This design was run with modified .lib files in place of the original ASAP7 PDK's. Gate delays, capacitances and power were changed (see the excerpt below), so these are not the results of the original ASAP7. The PDK's .lef, .gds and wire RC files are unchanged.

--- config.mk ---
export PLATFORM = asap7
export DESIGN_NAME = line_sensor_adc_scan
export DESIGN_NICKNAME = d
export VERILOG_FILES = /design/src/rtl/line_sensor_adc_scan.sv
export SDC_FILE = /design/constraint.sdc
export NUM_CORES = 1
export LEC_CHECK = 0
export ABC_AREA = 1
export BUFFER_PORTS_ARGS = -buffer_cell BUFx2_ASAP7_75t_R
export CAP_MARGIN = 20
export CORE_ASPECT_RATIO = 0.6
export CORE_MARGIN = 0.75
export CORE_UTILIZATION = 45
export CORNER = WC
export DETAILED_ROUTE_END_ITERATION = 6
export GPL_TIMING_DRIVEN = 0
export PLACE_DENSITY_LB_ADDON = 0.1
export SYNTH_ARGS = -nofsm -noshare
export SYNTH_HDL_FRONTEND = slang
export SYNTH_SLANG_ARGS = --single-unit
export WC_NLDM_LIB_FILES = /design/modified/asap7sc7p5t_AO_RVT_SS_nldm_211120.lib /design/modified/asap7sc7p5t_INVBUF_RVT_SS_nldm_220122.lib /design/modified/asap7sc7p5t_OA_RVT_SS_nldm_211120.lib /design/modified/asap7sc7p5t_SIMPLE_RVT_SS_nldm_211120.lib /design/modified/asap7sc7p5t_SEQ_RVT_SS_nldm_220123.lib
--- constraint.sdc ---
# times in ps, capacitances in fF
create_clock -name clk -period 270 [get_ports clk]
set_input_delay 54 -clock clk [delete_from_list [all_inputs] [get_ports clk]]
set_output_delay 54 -clock clk [all_outputs]
set_load 10 [all_outputs]
--- src/rtl/line_sensor_adc_scan.sv ---
// ============================================================================
// Module   : line_sensor_adc_scan
// Brief    : SPI scan engine for an ADC128S022. Cycles through three channels,
//            keeps the newest 12-bit result per channel, pulses scan_done when
//            the third slot is refreshed.
// Revision : 1.0 - initial release
// ============================================================================
`default_nettype none

module line_sensor_adc_scan #(
  parameter int         CLK_DIV = 2,
  parameter int         GAP     = 2,
  parameter logic [2:0] CH0     = 3'd0,
  parameter logic [2:0] CH1     = 3'd1,
  parameter logic [2:0] CH2     = 3'd2
) (
  input  logic        clk,
  input  logic        reset,
  input  logic        en,
  input  logic        adc_dout,
  output logic        adc_cs_n,
  output logic        adc_sclk,
  output logic        adc_din,
  output logic [11:0] out0,
  output logic [11:0] out1,
  output logic [11:0] out2,
  output logic        scan_done
);

  localparam int c_ph_w  = $clog2(2 * CLK_DIV);
  localparam int c_gap_w = (GAP > 1) ? $clog2(GAP) : 1;

  localparam logic [c_ph_w-1:0]  c_ph_last  = c_ph_w'(2 * CLK_DIV - 1);
  localparam logic [c_ph_w-1:0]  c_ph_rise  = c_ph_w'(CLK_DIV);
  localparam logic [c_gap_w-1:0] c_gap_last = c_gap_w'(GAP - 1);

  typedef enum logic [1:0] {
    S_IDLE  = 2'd0,
    S_FRAME = 2'd1,
    S_GAP   = 2'd2
  } state_t;

  state_t              r_state;
  state_t              w_state_next;
  logic [c_ph_w-1:0]   r_ph;
  logic [3:0]          r_bit;
  logic [c_gap_w-1:0]  r_gap;
  logic [1:0]          r_slot;
  logic [1:0]          r_prev_slot;
  logic                r_prime;
  logic [15:0]         r_shift;
  logic [15:0]         w_shift_next;
  logic [11:0]         r_out0;
  logic [11:0]         r_out1;
  logic [11:0]         r_out2;
  logic                r_scan_done;
  logic [2:0]          w_addr;
  logic [15:0]         w_word;
  logic                w_in_frame;
  logic                w_frame_last;
  logic                w_gap_last;
  logic                w_sample;

  assign w_in_frame   = (r_state == S_FRAME);
  assign w_frame_last = w_in_frame && (r_bit == 4'd15) && (r_ph == c_ph_last);
  assign w_gap_last   = (r_state == S_GAP) && (r_gap == c_gap_last);
  // dout is taken in the first high cycle of each SCLK period
  assign w_sample     = w_in_frame && (r_ph == c_ph_rise);
  assign w_word       = {2'b00, w_addr, 11'd0};
  assign w_shift_next = w_sample ? ((r_shift << 1) | {15'd0, adc_dout}) : r_shift;

  // Map the scan slot to the configured ADC channel
  always_comb begin
    w_addr = CH2;
    case (r_slot)
      2'd0:    w_addr = CH0;
      2'd1:    w_addr = CH1;
      default: w_addr = CH2;
    endcase
  end

  // State register
  always_ff @(posedge clk) begin
    if (reset) r_state <= S_IDLE;
    else       r_state <= w_state_next;
  end

  // Next-state and SPI pin decode; din follows the bit index, which only moves on SCLK fall
  always_comb begin
    w_state_next = r_state;
    adc_cs_n     = 1'b1;
    adc_sclk     = 1'b1;
    adc_din      = 1'b0;
    case (r_state)
      S_IDLE: begin
        if (en) w_state_next = S_FRAME;
      end
      S_FRAME: begin
        adc_cs_n = 1'b0;
        adc_sclk = (r_ph >= c_ph_rise);
        adc_din  = w_word[4'd15 - r_bit];
        if (w_frame_last) w_state_next = S_GAP;
      end
      S_GAP: begin
        if (w_gap_last) w_state_next = en ? S_FRAME : S_IDLE;
      end
      default: w_state_next = S_IDLE;
    endcase
  end

  // Bit/phase counters inside a frame and the inter-frame gap counter
  always_ff @(posedge clk) begin
    if (reset) begin
      r_ph  <= '0;
      r_bit <= 4'd0;
      r_gap <= '0;
    end else begin
      r_ph  <= '0;
      r_gap <= '0;
      if (w_in_frame) begin
        r_bit <= r_bit;
        if (r_ph == c_ph_last) r_bit <= r_bit + 4'd1;
        else                   r_ph  <= r_ph + 1'b1;
      end else begin
        r_bit <= 4'd0;
      end
      if ((r_state == S_GAP) && !w_gap_last) r_gap <= r_gap + 1'b1;
    end
  end

  // Shift in dout, commit the previous frame's result at frame end, advance the pointer
  always_ff @(posedge clk) begin
    if (reset) begin
      r_slot      <= 2'd0;
      r_prev_slot <= 2'd0;
      r_prime     <= 1'b1;
      r_shift     <= 16'd0;
      r_out0      <= 12'd0;
      r_out1      <= 12'd0;
      r_out2      <= 12'd0;
      r_scan_done <= 1'b0;
    end else begin
      r_scan_done <= 1'b0;
      r_shift     <= w_shift_next;
      if (w_frame_last) begin
        // Data arriving now belongs to the address sent in the previous frame
        if (!r_prime) begin
          case (r_prev_slot)
            2'd0: r_out0 <= w_shift_next[11:0];
            2'd1: r_out1 <= w_shift_next[11:0];
            2'd2: begin
              r_out2      <= w_shift_next[11:0];
              r_scan_done <= 1'b1;
            end
            default: begin end
          endcase
        end
        r_prime     <= 1'b0;
        r_prev_slot <= r_slot;
        r_slot      <= (r_slot == 2'd2) ? 2'd0 : r_slot + 2'd1;
      end
      // Dropping to idle restarts the sequence at CH0 with a fresh prime frame
      if (w_gap_last && !en) begin
        r_slot  <= 2'd0;
        r_prime <= 1'b1;
      end
    end
  end

  assign out0      = r_out0;
  assign out1      = r_out1;
  assign out2      = r_out2;
  assign scan_done = r_scan_done;

endmodule

`default_nettype wire
--- asap7_excerpts/config.mk ---
# Excerpt of asap7/config.mk
# The design's config.mk overrides what is set with ?=.
export DONT_USE_CELLS          = *x1p*_ASAP7* *xp*_ASAP7*
export DONT_USE_CELLS          += SDF* ICG*
export PLACE_DENSITY ?= 0.60
export MIN_ROUTING_LAYER       ?= M2
export MIN_CLK_ROUTING_LAYER   ?= M4
export MAX_ROUTING_LAYER       ?= M7
--- asap7_excerpts/tech.lef ---
# Excerpt of asap7/lef/asap7_tech_1x_201209.lef
LAYER M1
  TYPE ROUTING ;
  DIRECTION VERTICAL ;
  PITCH 0.036 ;
  WIDTH 0.018 ;
END M1
LAYER M2
  TYPE ROUTING ;
  DIRECTION HORIZONTAL ;
  WIDTH 0.018 ;
  PITCH 0.045 0.036 ;
END M2
LAYER M3
  TYPE ROUTING ;
  DIRECTION VERTICAL ;
  PITCH 0.036 ;
  WIDTH 0.018 ;
END M3
LAYER M4
  TYPE ROUTING ;
  DIRECTION HORIZONTAL ;
  PITCH 0.048 ;
  WIDTH 0.024 ;
END M4
LAYER M5
  TYPE ROUTING ;
  DIRECTION VERTICAL ;
  PITCH 0.048 ;
  WIDTH 0.024 ;
END M5
LAYER M6
  TYPE ROUTING ;
  DIRECTION HORIZONTAL ;
  PITCH 0.064 ;
  WIDTH 0.032 ;
END M6
LAYER M7
  TYPE ROUTING ;
  DIRECTION VERTICAL ;
  PITCH 0.064 ;
  WIDTH 0.032 ;
  TYPE ROUTING ;
  DIRECTION VERTICAL ;
END M7
# Excerpt of asap7/lef/asap7sc7p5t_28_R_1x_220121a.lef
SITE asap7sc7p5t
  CLASS CORE ;
  SIZE 0.054 BY 0.270 ;
END asap7sc7p5t
--- asap7_excerpts/setRC.tcl ---
# Excerpt of asap7/setRC.tcl
# kohm/um and fF/um, for estimates until the routed wires are extracted.
set_layer_rc -layer M2 -resistance 4.62311E-02 -capacitance 1.84542E-01
set_layer_rc -layer M3 -resistance 3.63251E-02 -capacitance 1.53955E-01
set_layer_rc -layer M4 -resistance 2.03083E-02 -capacitance 1.89434E-01
set_layer_rc -layer M5 -resistance 1.93005E-02 -capacitance 1.71593E-01
set_layer_rc -layer M6 -resistance 1.18619E-02 -capacitance 1.76146E-01
set_layer_rc -layer M7 -resistance 1.25311E-02 -capacitance 1.47030E-01
set_wire_rc -signal -resistance 3.23151E-02 -capacitance 1.73323E-01
set_wire_rc -clock -resistance 5.13971E-02 -capacitance 1.44549E-01
--- asap7_excerpts/modified/cells.lib ---
/* modified .lib: these are not the original PDK's values */
/* Excerpt of the modified library that the flow read. It holds, for a selection of cell families,
   the type with the most instances after synthesis of run 1. It also covers part of the worst setup
   path after synthesis of run 1. Some of that path's arcs have their delay table, with only the
   index points near the path's slews and loads. The other tables are samples, cut to their first
   index points. All files have the units and conditions of the first. Everything else is left out.
   */
/* /design/modified/asap7sc7p5t_AO_RVT_SS_nldm_211120.lib (modified) */
library (asap7sc7p5t_AO_RVT_SS_nldm_211120) {
  delay_model : table_lookup;
  capacitive_load_unit (1,ff);
  leakage_power_unit : "1pW";
  time_unit : "1ps";
  voltage_unit : "1V";
  nom_voltage : 0.63;
  lu_table_template (delay_template_7x7_x1) {
    variable_1 : input_net_transition;
    variable_2 : total_output_net_capacitance;
  }
  cell (AOI21x1_ASAP7_75t_R) {
    area : 0.11664;
    leakage_power () {
      value : 1193.79;
    }
    pin (Y) {
      direction : output;
      function : "(!A1 * !B) + (!A2 * !B)";
      max_capacitance : 23.04;
      timing () {
        related_pin : "A1";
        timing_sense : negative_unate;
        timing_type : combinational;
        cell_rise (delay_template_7x7_x1) {
          index_1 ("5, 10");
          index_2 ("0.36, 0.72");
          values ( \
            "8.79248, 10.587", \
            "9.66038, 11.4679" \
          );
        }
      }
    }
    pin (A1) {
      direction : input;
      capacitance : 1.19416;
    }
    pin (A2) {
      direction : input;
      capacitance : 1.02701;
    }
    pin (B) {
      direction : input;
      capacitance : 1.23697;
    }
  }
}
/* /design/modified/asap7sc7p5t_INVBUF_RVT_SS_nldm_220122.lib (modified) */
library (asap7sc7p5t_INVBUF_RVT_SS_nldm_211120) {
  lu_table_template (delay_template_7x7_x1) {
    variable_1 : input_net_transition;
    variable_2 : total_output_net_capacitance;
  }
  cell (BUFx2_ASAP7_75t_R) {
    area : 0.0729;
    leakage_power () {
      value : 1376.71;
    }
    pin (Y) {
      direction : output;
      function : "A";
      max_capacitance : 92.16;
    }
    pin (A) {
      direction : input;
      capacitance : 0.69897;
    }
  }
  cell (BUFx3_ASAP7_75t_R) {
    area : 0.08748;
    pin (Y) {
      direction : output;
      function : "A";
      max_capacitance : 92.16;
      timing () {
        related_pin : "A";
        timing_sense : positive_unate;
        timing_type : combinational;
        cell_fall (delay_template_7x7_x1) {
          index_1 ("20, 40");
          index_2 ("11.52, 23.04");
          values ( \
            "34.3918, 47.6601", \
            "39.2527, 52.4266" \
          );
        }
      }
    }
    pin (A) {
      direction : input;
      capacitance : 0.811036;
    }
  }
  cell (INVx1_ASAP7_75t_R) {
    area : 0.04374;
    leakage_power () {
      value : 438.438;
    }
    pin (Y) {
      direction : output;
      function : "!A";
      max_capacitance : 46.08;
    }
    pin (A) {
      direction : input;
      capacitance : 0.787122;
    }
  }
  cell (INVx2_ASAP7_75t_R) {
    area : 0.05832;
    pin (Y) {
      direction : output;
      function : "!A";
      max_capacitance : 92.16;
      timing () {
        related_pin : "A";
        timing_sense : negative_unate;
        timing_type : combinational;
        cell_rise (delay_template_7x7_x1) {
          index_1 ("20, 40");
          index_2 ("2.88, 5.76, 11.52");
          values ( \
            "16.8682, 24.9418, 40.9117", \
            "22.6573, 31.4631, 47.4163" \
          );
        }
      }
    }
    pin (A) {
      direction : input;
      capacitance : 1.50873;
    }
  }
}
/* /design/modified/asap7sc7p5t_OA_RVT_SS_nldm_211120.lib (modified) */
library (asap7sc7p5t_OA_RVT_SS_nldm_211120) {
  lu_table_template (delay_template_7x7_x1) {
    variable_1 : input_net_transition;
    variable_2 : total_output_net_capacitance;
  }
  power_lut_template (power_template_7x7_x1) {
    variable_1 : input_transition_time;
    variable_2 : total_output_net_capacitance;
  }
  cell (OAI21x1_ASAP7_75t_R) {
    area : 0.11664;
    leakage_power () {
      value : 1355.54;
    }
    pin (Y) {
      direction : output;
      function : "(!A1 * !A2) + (!B)";
      max_capacitance : 46.08;
      timing () {
        related_pin : "A1";
        timing_sense : negative_unate;
        timing_type : combinational;
        cell_rise (delay_template_7x7_x1) {
          index_1 ("5, 10, 20");
          index_2 ("0.72, 1.44, 2.88");
          values ( \
            "10.4273, 13.6539, 20.008", \
            "11.4008, 14.6121, 21.0118", \
            "13.4884, 16.7077, 23.1192" \
          );
        }
      }
      internal_power () {
        related_pin : "B";
        when : "(!A1 * A2)";
        rise_power (power_template_7x7_x1) {
          index_1 ("5, 10");
          index_2 ("0.72, 1.44, 2.88");
          values ( \
            "0.229075, 0.231942, 0.234457", \
            "0.225004, 0.227864, 0.231919" \
          );
        }
      }
    }
    pin (A1) {
      direction : input;
      capacitance : 1.0488;
    }
    pin (A2) {
      direction : input;
      capacitance : 0.891854;
    }
    pin (B) {
      direction : input;
      capacitance : 1.19091;
    }
  }
}
/* /design/modified/asap7sc7p5t_SIMPLE_RVT_SS_nldm_211120.lib (modified) */
library (asap7sc7p5t_SIMPLE_RVT_SS_nldm_211120) {
  lu_table_template (delay_template_7x7_x1) {
    variable_1 : input_net_transition;
    variable_2 : total_output_net_capacitance;
  }
  power_lut_template (power_template_7x7_x1) {
    variable_1 : input_transition_time;
    variable_2 : total_output_net_capacitance;
  }
  cell (AND2x2_ASAP7_75t_R) {
    area : 0.08748;
    leakage_power () {
      value : 3003.75;
    }
    pin (Y) {
      direction : output;
      function : "(A * B)";
      max_capacitance : 92.16;
    }
    pin (A) {
      direction : input;
      capacitance : 0.599645;
    }
    pin (B) {
      direction : input;
      capacitance : 0.65712;
    }
  }
  cell (AND3x1_ASAP7_75t_R) {
    area : 0.08748;
    pin (Y) {
      direction : output;
      function : "(A * B * C)";
      max_capacitance : 46.08;
      timing () {
        related_pin : "C";
        timing_sense : positive_unate;
        timing_type : combinational;
        cell_rise (delay_template_7x7_x1) {
          index_1 ("10, 20, 40");
          index_2 ("5.76, 11.52");
          values ( \
            "56.3914, 85.996", \
            "58.0394, 87.652", \
            "61.0631, 90.6816" \
          );
        }
      }
    }
    pin (A) {
      direction : input;
      capacitance : 0.735215;
    }
    pin (B) {
      direction : input;
      capacitance : 0.684918;
    }
    pin (C) {
      direction : input;
      capacitance : 0.68386;
    }
  }
  cell (NAND2x2_ASAP7_75t_R) {
    area : 0.1458;
    pin (Y) {
      direction : output;
      function : "(!A) + (!B)";
      max_capacitance : 92.16;
      timing () {
        related_pin : "B";
        timing_sense : negative_unate;
        timing_type : combinational;
        cell_fall (delay_template_7x7_x1) {
          index_1 ("10, 20, 40");
          index_2 ("5.76, 11.52, 23.04");
          values ( \
            "11.5461, 18.6442, 32.8033", \
            "13.3848, 20.4515, 34.6442", \
            "17.2164, 24.4326, 38.4641" \
          );
        }
      }
    }
    pin (A) {
      direction : input;
      capacitance : 1.71957;
    }
    pin (B) {
      direction : input;
      capacitance : 1.83451;
    }
  }
  cell (NAND3x1_ASAP7_75t_R) {
    area : 0.16038;
    leakage_power () {
      value : 931.493;
    }
    pin (Y) {
      direction : output;
      function : "(!A) + (!B) + (!C)";
      max_capacitance : 46.08;
      internal_power () {
        related_pin : "C";
        rise_power (power_template_7x7_x1) {
          index_1 ("5, 10");
          index_2 ("0.72, 1.44, 2.88");
          values ( \
            "0.212411, 0.212611, 0.212769", \
            "0.210503, 0.21067, 0.211069" \
          );
        }
      }
    }
    pin (A) {
      direction : input;
      capacitance : 1.15709;
    }
    pin (B) {
      direction : input;
      capacitance : 1.12427;
    }
    pin (C) {
      direction : input;
      capacitance : 1.07451;
    }
  }
  cell (NOR2x1_ASAP7_75t_R) {
    area : 0.08748;
    leakage_power () {
      value : 1744.76;
    }
    pin (Y) {
      direction : output;
      function : "(!A * !B)";
      max_capacitance : 46.08;
      timing () {
        related_pin : "B";
        timing_sense : negative_unate;
        timing_type : combinational;
        cell_rise (delay_template_7x7_x1) {
          index_1 ("20, 40, 80");
          index_2 ("0.72, 1.44");
          values ( \
            "11.3945, 14.6605", \
            "14.1403, 18.5347", \
            "17.5372, 23.3169" \
          );
        }
      }
    }
    pin (A) {
      direction : input;
      capacitance : 0.977813;
    }
    pin (B) {
      direction : input;
      capacitance : 0.99388;
    }
  }
  cell (OR3x1_ASAP7_75t_R) {
    area : 0.08748;
    leakage_power () {
      value : 745.079;
    }
    pin (Y) {
      direction : output;
      function : "(A) + (B) + (C)";
      max_capacitance : 46.08;
      timing () {
        related_pin : "A";
        timing_sense : positive_unate;
        timing_type : combinational;
        cell_rise (delay_template_7x7_x1) {
          index_1 ("5, 10, 20");
          index_2 ("0.72, 1.44, 2.88");
          values ( \
            "15.2081, 19.0609, 26.4436", \
            "16.5868, 20.4586, 27.876", \
            "19.3364, 23.1875, 30.5207" \
          );
        }
      }
    }
    pin (A) {
      direction : input;
      capacitance : 0.653523;
    }
    pin (B) {
      direction : input;
      capacitance : 0.607975;
    }
    pin (C) {
      direction : input;
      capacitance : 0.608595;
    }
  }
}
/* /design/modified/asap7sc7p5t_SEQ_RVT_SS_nldm_220123.lib (modified) */
library (asap7sc7p5t_SEQ_RVT_SS_nldm_220123) {
  lu_table_template (delay_template_7x7) {
    variable_1 : input_net_transition;
    variable_2 : total_output_net_capacitance;
  }
  power_lut_template (passive_power_template_7x1) {
    variable_1 : input_transition_time;
  }
  cell (DFFHQNx1_ASAP7_75t_R) {
    area : 0.2916;
    leakage_power () {
      value : 3966.78;
    }
    pin (QN) {
      direction : output;
      function : "IQN";
      max_capacitance : 46.08;
      timing () {
        related_pin : "CLK";
        timing_sense : non_unate;
        timing_type : rising_edge;
        cell_fall (delay_template_7x7) {
          index_1 ("5, 10");
          index_2 ("2.88, 5.76");
          values ( \
            "56.0042, 67.8088", \
            "57.1337, 68.9415" \
          );
        }
      }
    }
    pin (CLK) {
      direction : input;
      capacitance : 0.531499;
      internal_power () {
        when : "(!D * !QN)";
        fall_power (passive_power_template_7x1) {
          index_1 ("5, 10");
          values ( \
            "0.261755, 0.260535" \
          );
        }
      }
    }
    pin (D) {
      direction : input;
      capacitance : 0.624424;
    }
    ff (IQN,IQNN) {
      clocked_on : "CLK";
      next_state : "!D";
    }
  }
}
Results with the modified .lib:
Cells and area after synthesis of run 1, for the excerpt's cell types.
Instances and area: INVx1 (number 65, area of all instances 2.843 µm²); DFFHQNx1 (number 63, area of all instances 18.371 µm²); OAI21x1 (number 50, area of all instances 5.832 µm²); NAND3x1 (number 49, area of all instances 7.859 µm²); AOI21x1 (number 39, area of all instances 4.549 µm²); AND2x2 (number 15, area of all instances 1.312 µm²); BUFx2 (number 13, area of all instances 0.948 µm²); NOR2x1 (number 10, area of all instances 0.875 µm²); AND3x1 (number 5, area of all instances 0.437 µm²); BUFx3 (number 5, area of all instances 0.437 µm²); NAND2x2 (number 4, area of all instances 0.583 µm²); OR3x1 (number 3, area of all instances 0.262 µm²); INVx2 (number 3, area of all instances 0.175 µm²); other types (11) (number 43, area of all instances 5.045 µm²); all cells (number 367, area of all instances 49.528 µm²).

Slew, load and delay along the worst setup path after synthesis of run 1. Ideal clock, no wire load.

Kind: register to output. Launch clock arrival: 0.0 ps.

Arc by arc: DFFHQNx1 (arc CLK -> QN, edge in and out rise -> fall, slew at the input 0.0 ps, fanout 3, load 3.76 fF, arc delay 58.5 ps); INVx2 (arc A -> Y, edge in and out fall -> rise, slew at the input 39.1 ps, fanout 3, load 3.14 fF, arc delay 23.2 ps); NAND2x2 (arc B -> Y, edge in and out rise -> fall, slew at the input 27.5 ps, fanout 7, load 7.84 fF, arc delay 17.4 ps); BUFx3 (arc A -> Y, edge in and out fall -> fall, slew at the input 25.5 ps, fanout 10, load 19.30 fF, arc delay 44.7 ps); NOR2x1 (arc B -> Y, edge in and out fall -> rise, slew at the input 49.0 ps, fanout 1, load 0.68 fF, arc delay 14.7 ps); AND3x1 (arc C -> Y, edge in and out rise -> rise, slew at the input 18.9 ps, fanout 1, load 10.00 fF, arc delay 79.7 ps).

Data arrival time: 238.1 ps. Required time: 216.0 ps. Setup slack: -22.1 ps.

Results with the modified .lib:
==> reports/results.tsv, run 1 <==
metric	value	unit
r2r-end	out2[8]	
rrSetupSlack	7	ps
power_frac_comb	8.3	%
ys_async_sr_fraction	0	%
design.core.area	105.7	µm²
setup-tns-final	-29.28	ps
power.internal	223.7	µW
dp_hpwl	679.5	µm
postRouteAntennaNets	0	
layout-drive-gt1-share	31.33	%
wl_m3	389	µm
reg_clk_slew_reported_paths	25	ps
final_period_utilization	108.8	%
htree_num_levels	3	
setup.worst_path.end	adc_din	
boundaryPins	44	
power_leakage	0.6688	µW
worst_skew_pair.late_latency	65	ps
power_density	5687	mW/mm²
vdd_ir_drop_max	0.002265	V
finish.cell_count_without_fillers	508	
route.vias.total	3270	
top_area_cells_in_the_synthesized_netlist	DFFHQNx1_ASAP7_75t_R (37%), NAND3x1_ASAP7_75t_R (16%), OAI21x1_ASAP7_75t_R (12%)	
buffer_ports.inserted	43	
post_synthesis_sequential_element_count	63	
critical_path_arrival	240	ps
routed_via_density	6.437	
clockRootBuffer	BUFx4_ASAP7_75t_R	
die_x	15.04	µm
place.detailed.instances	468	
finalCriticalPeriod	293.7	ps
synthesis.yosys.warnings	1	
critical_path.reg2reg.startpoint	r_state[0]	
clk_path_buf_depth	2	
violated_checks	negative setup slack	
syn_area	49.53	µm²
worst_slack	-23.68	ps
fin_area	58.89	µm²
finalWirelength	948	µm
route.m4.wl	75	µm
worst_setup_path_start_kind	register	
detailedRoute.firstIterationViolations	50	
r2r.worst_path.cells	8	
hold_slack	40.29	ps
synth-seq-area-share	37.09	%
fp.dieArea	144.8	µm²
hold_viol_final	0	
holdCritPathClass	input port to register	
p_sw_share	33.01	%
route.layer.m2.wl	462	µm
cts_made_buffers	9	
yosys.cell_count.top_type	INVx1_ASAP7_75t_R	
relative_slew_slack	70.84	%
grt_overflow	0	
grt_start_max_net_pins	11	
grt_setup_unrepaired	yes	
antenna_cells_inserted	0	
postPlaceCellArea	54.50	µm²
synth_top_area_share	37.09	%
critPathMaxFanout	2	
initial_utilization	46.85	%
sequentialPowerShare	38.2	%
status	finished, violations left	
num_rows	29	
grt.total_usage	8.627	%
post_route_drc_violation_count	0	
cts_num_sinks	63	
gp_congestion	0.5528	
flow.area_growth_from_synthesis	18.90	%
die_height	9.626	µm
grt_first_pass_wirelength	1.503	mm
cap_viol_max_count	0	
setup.worst_path.start	r_state[0]	
synth_cell_count_leaders	INVx1_ASAP7_75t_R (65), DFFHQNx1_ASAP7_75t_R (63), OAI21x1_ASAP7_75t_R (50)	
synth_ff_type	DFFHQNx1_ASAP7_75t_R	
synth.avg_cell_area	0.1350	µm²
cp.required	216	ps
worst_slew_pin_slew	93.30	ps
power_frac_clock	53.6	%
nNetsFinal	449	
detail_route.wl_per_cell	1.866	µm
critPathCaptureType	primary output	
synth_net_count	371	
finalMaxSlewViolations	0	
critPathKind	register to primary output	
yosys.cell_types.count	24	
clock-skew-final	4.831	ps
switching_component_of_the_power	110.6	µW
fmaxAchievable	3405	MHz
cell_type_with_the_largest_total_area_after_synthesis	DFFHQNx1_ASAP7_75t_R	
first_pass_iters	3	
cts_tree	done	
first_global_vias	2993	
setup_viol	3	
syn-instance-count	367	
-- registers in the layout, summed over array words and instances (netlist names) --
signal / count
out0: 12
out1: 12
out2: 12
r_shift: 12
r_bit: 4
r_ph: 2
r_prev_slot: 2
r_slot: 2
r_state: 2
r_gap: 1
r_prime: 1
scan_done: 1
-- metal layers --
metal	global-route usage, %	vias up	share of wire, %
M7	0	-	0
M6	0	0	0
M5	2.152	0	2.2
M4	3.429	31	7.9
M3	14.43	132	41
M2	22.21	1778	49
M1	-	1329	-
-- power groups by stage --
stage / logic [µW] / registers [µW] / clock network [µW]
floorplan: 17.3 / 132 / 0
global placement: 21.2 / 132 / 0
detailed placement: 21.2 / 132 / 0
CTS: 27.7 / 128 / 182
global route: 28.8 / 128 / 189
finish: 27.7 / 128 / 179
-- how the worst min path moves through the flow --
stage / from / to / slack [ps] / cells past startpoint
2_1_floorplan: r_bit[3] / r_bit[3] / 53 / 1
3_3_place_gp: r_bit[3] / r_bit[3] / 56 / 1
3_5_place_dp: r_bit[3] / r_bit[3] / 56 / 1
4_1_cts: reset / r_ph[1] / 38 / 3
5_1_grt: reset / r_ph[1] / 38 / 3
6_report: reset / r_ph[1] / 40 / 3
-- what timing repair did --
item | in CTS | in global routing
resized for setup | 22 | 5
pin swaps | 3 | 3
hold buffers | 0 | 0
endpoints found under the setup margin | 3 | 45
setup buffers | 11 | 13
-- per-stage QoR --
stage               worst slack, ps  utilization, %  total power [µW]
floorplan                     5.310               -             149.5
global placement             -18.64           51.56             153.5
detailed placement           -20.27           51.56             153.5
CTS                          -23.70           54.62             337.8
global route                 -31.39           55.71             345.5
finish                       -23.68           55.71             334.9
-- layout make-up --
class	count	area, µm²
Multi-Input combinational cell	215	26.20
Inverter	68	3.047
Tap cell	58	1.691
Buffer	21	2.420
Fill cell	564	46.82
Clock inverter	2	0.1458
Clock buffer	14	1.618
Sequential cell	63	18.39
Timing Repair Buffer	67	5.380
-- cell usage in the layout, fill, tap and decap left out, types with 2 or more instances in the layout --
cell type / netlist / routed
AOI21x1_ASAP7_75t_R: 39 / 39
BUFx2_ASAP7_75t_R: 13 / 75
AO21x1_ASAP7_75t_R: 4 / 4
NOR2x2_ASAP7_75t_R: 2 / 3
DFFHQNx1_ASAP7_75t_R: 63 / 62
OA21x2_ASAP7_75t_R: 3 / 3
INVx3_ASAP7_75t_R: 0 / 2
NAND2x1_ASAP7_75t_R: 25 / 24
OAI21x1_ASAP7_75t_R: 50 / 50
INVx2_ASAP7_75t_R: 3 / 5
BUFx8_ASAP7_75t_R: 0 / 2
AND2x2_ASAP7_75t_R: 15 / 15
BUFx4f_ASAP7_75t_R: 0 / 2
BUFx3_ASAP7_75t_R: 5 / 2
BUFx12f_ASAP7_75t_R: 3 / 4
NAND2x2_ASAP7_75t_R: 4 / 5
AND3x1_ASAP7_75t_R: 5 / 4
BUFx6f_ASAP7_75t_R: 0 / 7
NAND3x1_ASAP7_75t_R: 49 / 49
BUFx4_ASAP7_75t_R: 0 / 9
NOR2x1_ASAP7_75t_R: 10 / 9
OR3x1_ASAP7_75t_R: 3 / 3
INVx1_ASAP7_75t_R: 65 / 63
-- worst max-delay path, stage by stage (launching register included) --
cell and delay [ps]:
DFFHQNx1_ASAP7_75t_R 59, INVx2_ASAP7_75t_R 17, NAND2x2_ASAP7_75t_R 15, BUFx6f_ASAP7_75t_R 20
NOR2x2_ASAP7_75t_R 9, AND3x4_ASAP7_75t_R 29, BUFx6f_ASAP7_75t_R 23
-- logic make-up after synthesis --
family | share of synthesized area (%)
buffers and inverters | 10.48
flip-flops | 37.09
AO/OA/AOI/OAI | 22.87
AND/OR/NAND/NOR | 29.56
Power figures use the tool's default switching activity.
==> inputs of run 2 (changes only) <==
- ABC_AREA: 1 -> 0
Results with the modified .lib:
==> run 2 against run 1 <==
Register-to-register slack got worse by 65 ps; utilization grew 2.6 points; global-route usage down 0.36 points; cell count fell by 24%; combinational power fell by 3%; fmax is 12% lower; sequential share of layout area up 9.0 points; sequential cell count stayed put; area after synthesis is 26% lower; the run still ends with negative setup slack unresolved; largest power group unchanged.
==> reports/results.tsv, run 2 <==
metric	value	unit
yosys.cell_count.top_type	DFFHQNx1_ASAP7_75t_R	
synthesis.yosys.warnings	1	
grt_setup_unrepaired	yes	
longest_individual_stage_delay_on_the_worst_path	61	ps
place.detailed.instances	347	
power.internal	234.7	µW
sequentialPowerShare	37.4	%
critical_path.reg2reg.startpoint	r_bit[1]	
r2r.worst_path.cells	5	
finalCriticalPeriod	332.8	ps
reg_clk_slew_reported_paths	24	ps
fp.dieArea	112.0	µm²
holdCritPathClass	input port to register	
power_density	7533	mW/mm²
critPathCaptureType	primary output	
routed_via_density	6.630	
buffer_ports.inserted	43	
post_synthesis_sequential_element_count	63	
hold_slack	15.08	ps
synth.avg_cell_area	0.1448	µm²
postRouteAntennaNets	0	
finish.cell_count_without_fillers	384	
dp_hpwl	479.8	µm
cap_viol_max_count	0	
critical_path_arrival	279	ps
power_frac_clock	54.8	%
first_global_vias	2312	
synth_cell_count_leaders	DFFHQNx1_ASAP7_75t_R (63), INVx1_ASAP7_75t_R (49), OAI22x1_ASAP7_75t_R (36)	
detail_route.wl_per_cell	1.818	µm
ys_async_sr_fraction	0	%
design.core.area	78.37	µm²
seq_area	18.39	µm²
min_delay_path_depth	2	
antenna_cells_inserted	0	
worst_slack	-62.84	ps
flow.area_growth_from_synthesis	24.23	%
synth-seq-area-share	49.96	%
relative_slew_slack	75.44	%
grt.total_usage	8.265	%
htree_num_levels	3	
cp.buffers_inverters	2	
postPlaceCellArea	41.45	µm²
worst_slew_pin_slew	78.60	ps
die_height	8.501	µm
cp.required	216	ps
first_pass_iters	3	
multiInputGateArea	14.96	µm²
synth_ff_type	DFFHQNx1_ASAP7_75t_R	
post_route_drc_violation_count	0	
top_area_cells_in_the_synthesized_netlist	DFFHQNx1_ASAP7_75t_R (50%), OAI22x1_ASAP7_75t_R (14%), INVx1_ASAP7_75t_R (5.8%)	
syn-instance-count	254	
status	finished, violations left	
min-delay-start	reset	
fmaxAchievable	3004	MHz
vdd_ir_drop_max	0.002751	V
critPathMaxFanout	4	
route.vias.total	2546	
syn_area	36.77	µm²
cts_tree	done	
synth_top_area_share	49.96	%
die_x	13.17	µm
finalWirelength	698	µm
violated_checks	negative setup slack	
min_to	r_shift[1]	
clockRootBuffer	BUFx4_ASAP7_75t_R	
power_leakage	0.5965	µW
cell_type_with_the_largest_total_area_after_synthesis	DFFHQNx1_ASAP7_75t_R	
initial_utilization	46.92	%
grt_first_pass_wirelength	1.108	mm
hold_viol_final	0	
r2r-end	out1[9]	
crit_path_frequent_cell	AND4x2_ASAP7_75t_R	
power_frac_comb	7.8	%
worst_skew_pair.late_latency	64	ps
layout.filler_cells	400	
synth_net_count	258	
setup_viol	54	
yosys.cell_types.count	26	
fin_area	45.68	µm²
layout_common_cells	BUFx2_ASAP7_75t_R (62), DFFHQNx1_ASAP7_75t_R (62), INVx1_ASAP7_75t_R (47), OAI22x1_ASAP7_75t_R (36), NOR2x1_ASAP7_75t_R (14)	
clock-skew-final	4.404	ps
num_rows	25	
layout-drive-gt1-share	36.83	%
grt_start_max_net_pins	14	
rrSetupSlack	-59	ps
critical_path.slowest_cell	DFFHQNx1_ASAP7_75t_R	
boundaryPins	44	
crit_family	simple AND/OR/NAND/NOR gates	
detailedRoute.firstIterationViolations	61	
worst_setup_path_start_kind	register	
final_period_utilization	123.3	%
switching_component_of_the_power	108.8	µW
gp_congestion	0.5530	
finalMaxSlewViolations	0	
grt_overflow	0	
critical_path.cell_chain	INVx1 > AND4x2 > AO32x1 > AND4x2 > BUFx6f	
p_sw_share	31.62	%
clk_path_buf_depth	2	
critPathKind	register to primary output	
cts_made_buffers	9	
nNetsFinal	333	
cts_num_sinks	63	
==> run 2: cell types whose count changed in the layout (fill, tap and decap cells not counted), sizes merged, moves of 10 or more <==
cell / change
NAND2: -23
NAND3: -50
AOI21: -38
AND5: +13
AND2: -10
INV: -20
OAI22: +36
OAI21: -48
==> run 2: cell families after synthesis <==
family          Yosys count  synth area share [%]
simple gates             61                 16.77
buf+inv                  64                 10.19
compound gates           65                 22.64
flops                    63                 49.96
xor+xnor                  1                0.4362
==> run 2: cell type report <==
cell class,count,area share (%)
Inverter,49,4.756
Sequential cell,63,40.25
Clock inverter,1,0.1915
Clock buffer,15,3.990
Tap cell,50,3.192
Multi-Input combinational cell,127,32.75
Timing Repair Buffer,66,11.68
Buffer,13,3.192
==> run 2: metrics by stage <==
stage          TNS [ps]  setup slack [ps]  util (%)  power (µW)
3_3_place_gp      -2943            -76.73     52.89       157.9
6_report          -2430            -62.84     58.29       344.1
4_1_cts           -2301            -61.33     57.97       346.2
5_1_grt           -2814            -73.63     58.29       354.5
3_5_place_dp      -2956            -76.86     52.89       157.9
2_1_floorplan     -2079            -60.25         -       153.2
==> run 2: power by group through the flow <==
stage	registers [µW]	logic [µW]	clock network [µW]
floorplan	134	19.3	0
global placement	134	23.7	0
detailed placement	134	23.8	0
CTS	129	26.8	191
global route	129	28.0	198
finish	129	26.8	189
==> run 2: worst max-delay path by stage <==
stage	startpoint	endpoint	slack (ps)	cells past startpoint
floorplan	r_ph[1]	out2[0]	-60	5
global placement	r_ph[1]	out1[11]	-77	5
detailed placement	r_ph[0]	out1[8]	-77	5
CTS	r_bit[2]	adc_din	-61	5
global route	r_bit[2]	adc_din	-74	5
finish	r_bit[2]	adc_din	-63	5
==> run 2: metal layers <==
layer,vias to the layer above,wire length (µm),track usage (%)
M1,1030,-,-
M2,1365,347,21.01
M3,122,273,12.87
M4,29,54,3.698
M5,0,23,2.953
M6,0,0,0
M7,-,0,0
==> run 2: repair_timing <==
action                     CTS  global route
hold buffers                 0             0
setup buffers               21             1
pin swaps                    8             3
setup endpoints to repair   61            55
cloned                       2             0
resized for setup           21             6
==> inputs of run 3 (changes only) <==
- SKIP_LAST_GASP: unset -> 1
Results with the modified .lib:
==> run 3 against run 2 <==
Sequential power about the same; highest routed layer unchanged; clock power about the same; global-route usage unchanged; sequential share of layout area about the same; design area about the same; power about the same; worst hold slack got worse by 0.81 ps; via count decreased by 0.86%; largest cell class unchanged; utilization about the same; the run still ends with negative setup slack unresolved.
==> reports/results.tsv, run 3 (synthesized netlist as in run 2, its figures left out) <==
metric	value	unit
cap_viol_max_count	0	
final_period_utilization	123.4	%
critPathKind	register to primary output	
die_height	8.501	µm
gp_congestion	0.5530	
antenna_cells_inserted	0	
relative_slew_slack	75.68	%
fmaxAchievable	3002	MHz
route.vias.total	2524	
num_rows	25	
cp.buffers_inverters	2	
buffer_ports.inserted	43	
clockRootBuffer	BUFx4_ASAP7_75t_R	
routed_via_density	6.573	
rrSetupSlack	-59	ps
htree_num_levels	3	
finalWirelength	698	µm
setup_viol	54	
finish.cell_count_without_fillers	384	
layout_common_cells	BUFx2_ASAP7_75t_R (63), DFFHQNx1_ASAP7_75t_R (62), INVx1_ASAP7_75t_R (47), OAI22x1_ASAP7_75t_R (36), NOR2x1_ASAP7_75t_R (14)	
fin_area	45.66	µm²
grt_overflow	0	
power_leakage	0.5959	µW
holdCritPathClass	input port to register	
longest_individual_stage_delay_on_the_worst_path	61	ps
dp_hpwl	479.8	µm
worst_skew_pair.late_latency	64	ps
first_global_vias	2310	
finalCriticalPeriod	333.1	ps
clock-skew-final	4.761	ps
reg_clk_slew_reported_paths	25	ps
worst_slew_pin_slew	77.83	ps
cts_made_buffers	9	
cts_tree	done	
violated_checks	negative setup slack	
min-delay-start	reset	
flow.area_growth_from_synthesis	24.19	%
layout-drive-gt1-share	36.83	%
detailedRoute.firstIterationViolations	62	
grt_start_max_net_pins	14	
nNetsFinal	333	
critical_path.cell_chain	INVx1 > AND4x2 > AO32x1 > AND4x2 > BUFx6f	
post_route_drc_violation_count	0	
postPlaceCellArea	41.45	µm²
hold_viol_final	0	
total_power	344.1	µW
worst_slack	-63.15	ps
min_delay_path_depth	2	
critical_path.slowest_cell	DFFHQNx1_ASAP7_75t_R	
route.layer.m2.wl	349	µm
r2r.worst_path.cells	5	
critical_path.reg2reg.startpoint	r_bit[1]	
grt.total_usage	8.265	%
min_to	r_shift[1]	
mostFrequentLayoutCell	BUFx2_ASAP7_75t_R	
status	finished, violations left	
first_pass_iters	3	
place.detailed.instances	347	
initial_utilization	46.92	%
critical_path_arrival	279	ps
route.m4.wl	51	µm
finalMaxSlewViolations	0	
die_x	13.17	µm
critPathCaptureType	primary output	
cts_num_sinks	63	
grt_first_pass_wirelength	1.108	mm
crit_path_frequent_cell	AND4x2_ASAP7_75t_R	
worst_setup_path_start_kind	register	
grt_setup_unrepaired	yes	
critPathMaxFanout	4	
vdd_ir_drop_max	0.002751	V
design.core.area	78.37	µm²
boundaryPins	44	
r2r-end	out1[9]	
layout.filler_cells	399	
detail_route.wl_per_cell	1.818	µm
hold_slack	14.27	ps
route.top_layer_used	M5	
postCtsHoldBufs	0	
power_density	7535	mW/mm²
postRouteAntennaNets	0	
fp.dieArea	112.0	µm²
crit_family	simple AND/OR/NAND/NOR gates	
clk_path_buf_depth	2	
wl_m3	273	µm
cp.required	216	ps
==> run 3: cell type report <==
| type | instances | area [µm²] | share of cell area [%] |
|---|---|---|---|
| Timing Repair Buffer | 66 | 5.322 | 11.65 |
| Clock buffer | 15 | 1.823 | 3.991 |
| Clock inverter | 1 | 0.08748 | 0.1916 |
| Tap cell | 50 | 1.458 | 3.193 |
| Sequential cell | 63 | 18.39 | 40.26 |
| Inverter | 49 | 2.172 | 4.757 |
| Buffer | 13 | 1.458 | 3.193 |
| Multi-Input combinational cell | 127 | 14.96 | 32.76 |
==> run 3: power by group <==
group          total (µW)  leakage (µW)  internal (µW)  switching, µW
Combinational        26.8         0.371           7.09           19.3
Clock                 189        0.0241            100           88.5
Sequential            129         0.201            128           1.00
==> run 3: how the worst max path moves through the flow <==
stage / startpoint / endpoint / slack [ps] / depth (start not counted)
6_report: r_bit[2] / adc_din / -63 / 5
2_1_floorplan: r_ph[1] / out2[0] / -60 / 5
5_1_grt: r_bit[2] / adc_din / -74 / 5
3_5_place_dp: r_ph[0] / out1[8] / -77 / 5
3_3_place_gp: r_ph[1] / out1[11] / -77 / 5
4_1_cts: r_bit[2] / adc_din / -61 / 5
==> run 3: worst reg2reg max path: stages (launching register included) <==
cell and delay, ps:
DFFHQNx1_ASAP7_75t_R 61, OR5x2_ASAP7_75t_R 75, OR4x2_ASAP7_75t_R 64, OR4x2_ASAP7_75t_R 67, BUFx6f_ASAP7_75t_R 28, OAI22x1_ASAP7_75t_R 19
==> run 3: repair_timing <==
| item | CTS | global route |
|---|---|---|
| gates resized for setup | 21 | 5 |
| pin swaps | 8 | 3 |
| endpoints found under the setup margin | 61 | 55 |
| hold endpoints to repair | 0 | 0 |
| setup buffers | 21 | 1 |
| cloned | 2 | 0 |
==> run 3: layer usage <==
metal  global-route usage [%]  vias to the layer above
M1                          -                     1030
M2                      21.01                     1349
M3                      12.87                      116
M4                      3.698                       29
M5                      2.953                        0
M6                          0                        0
M7                          0                        -
==> run 3: through the flow <==
step	setup WS [ps]	util [%]	TNS [ps]
2_1_floorplan	-60.25	-	-2079
3_3_place_gp	-76.73	52.89	-2943
3_5_place_dp	-76.86	52.89	-2956
4_1_cts	-61.33	57.97	-2301
5_1_grt	-73.63	58.27	-2816
6_report	-63.15	58.27	-2448
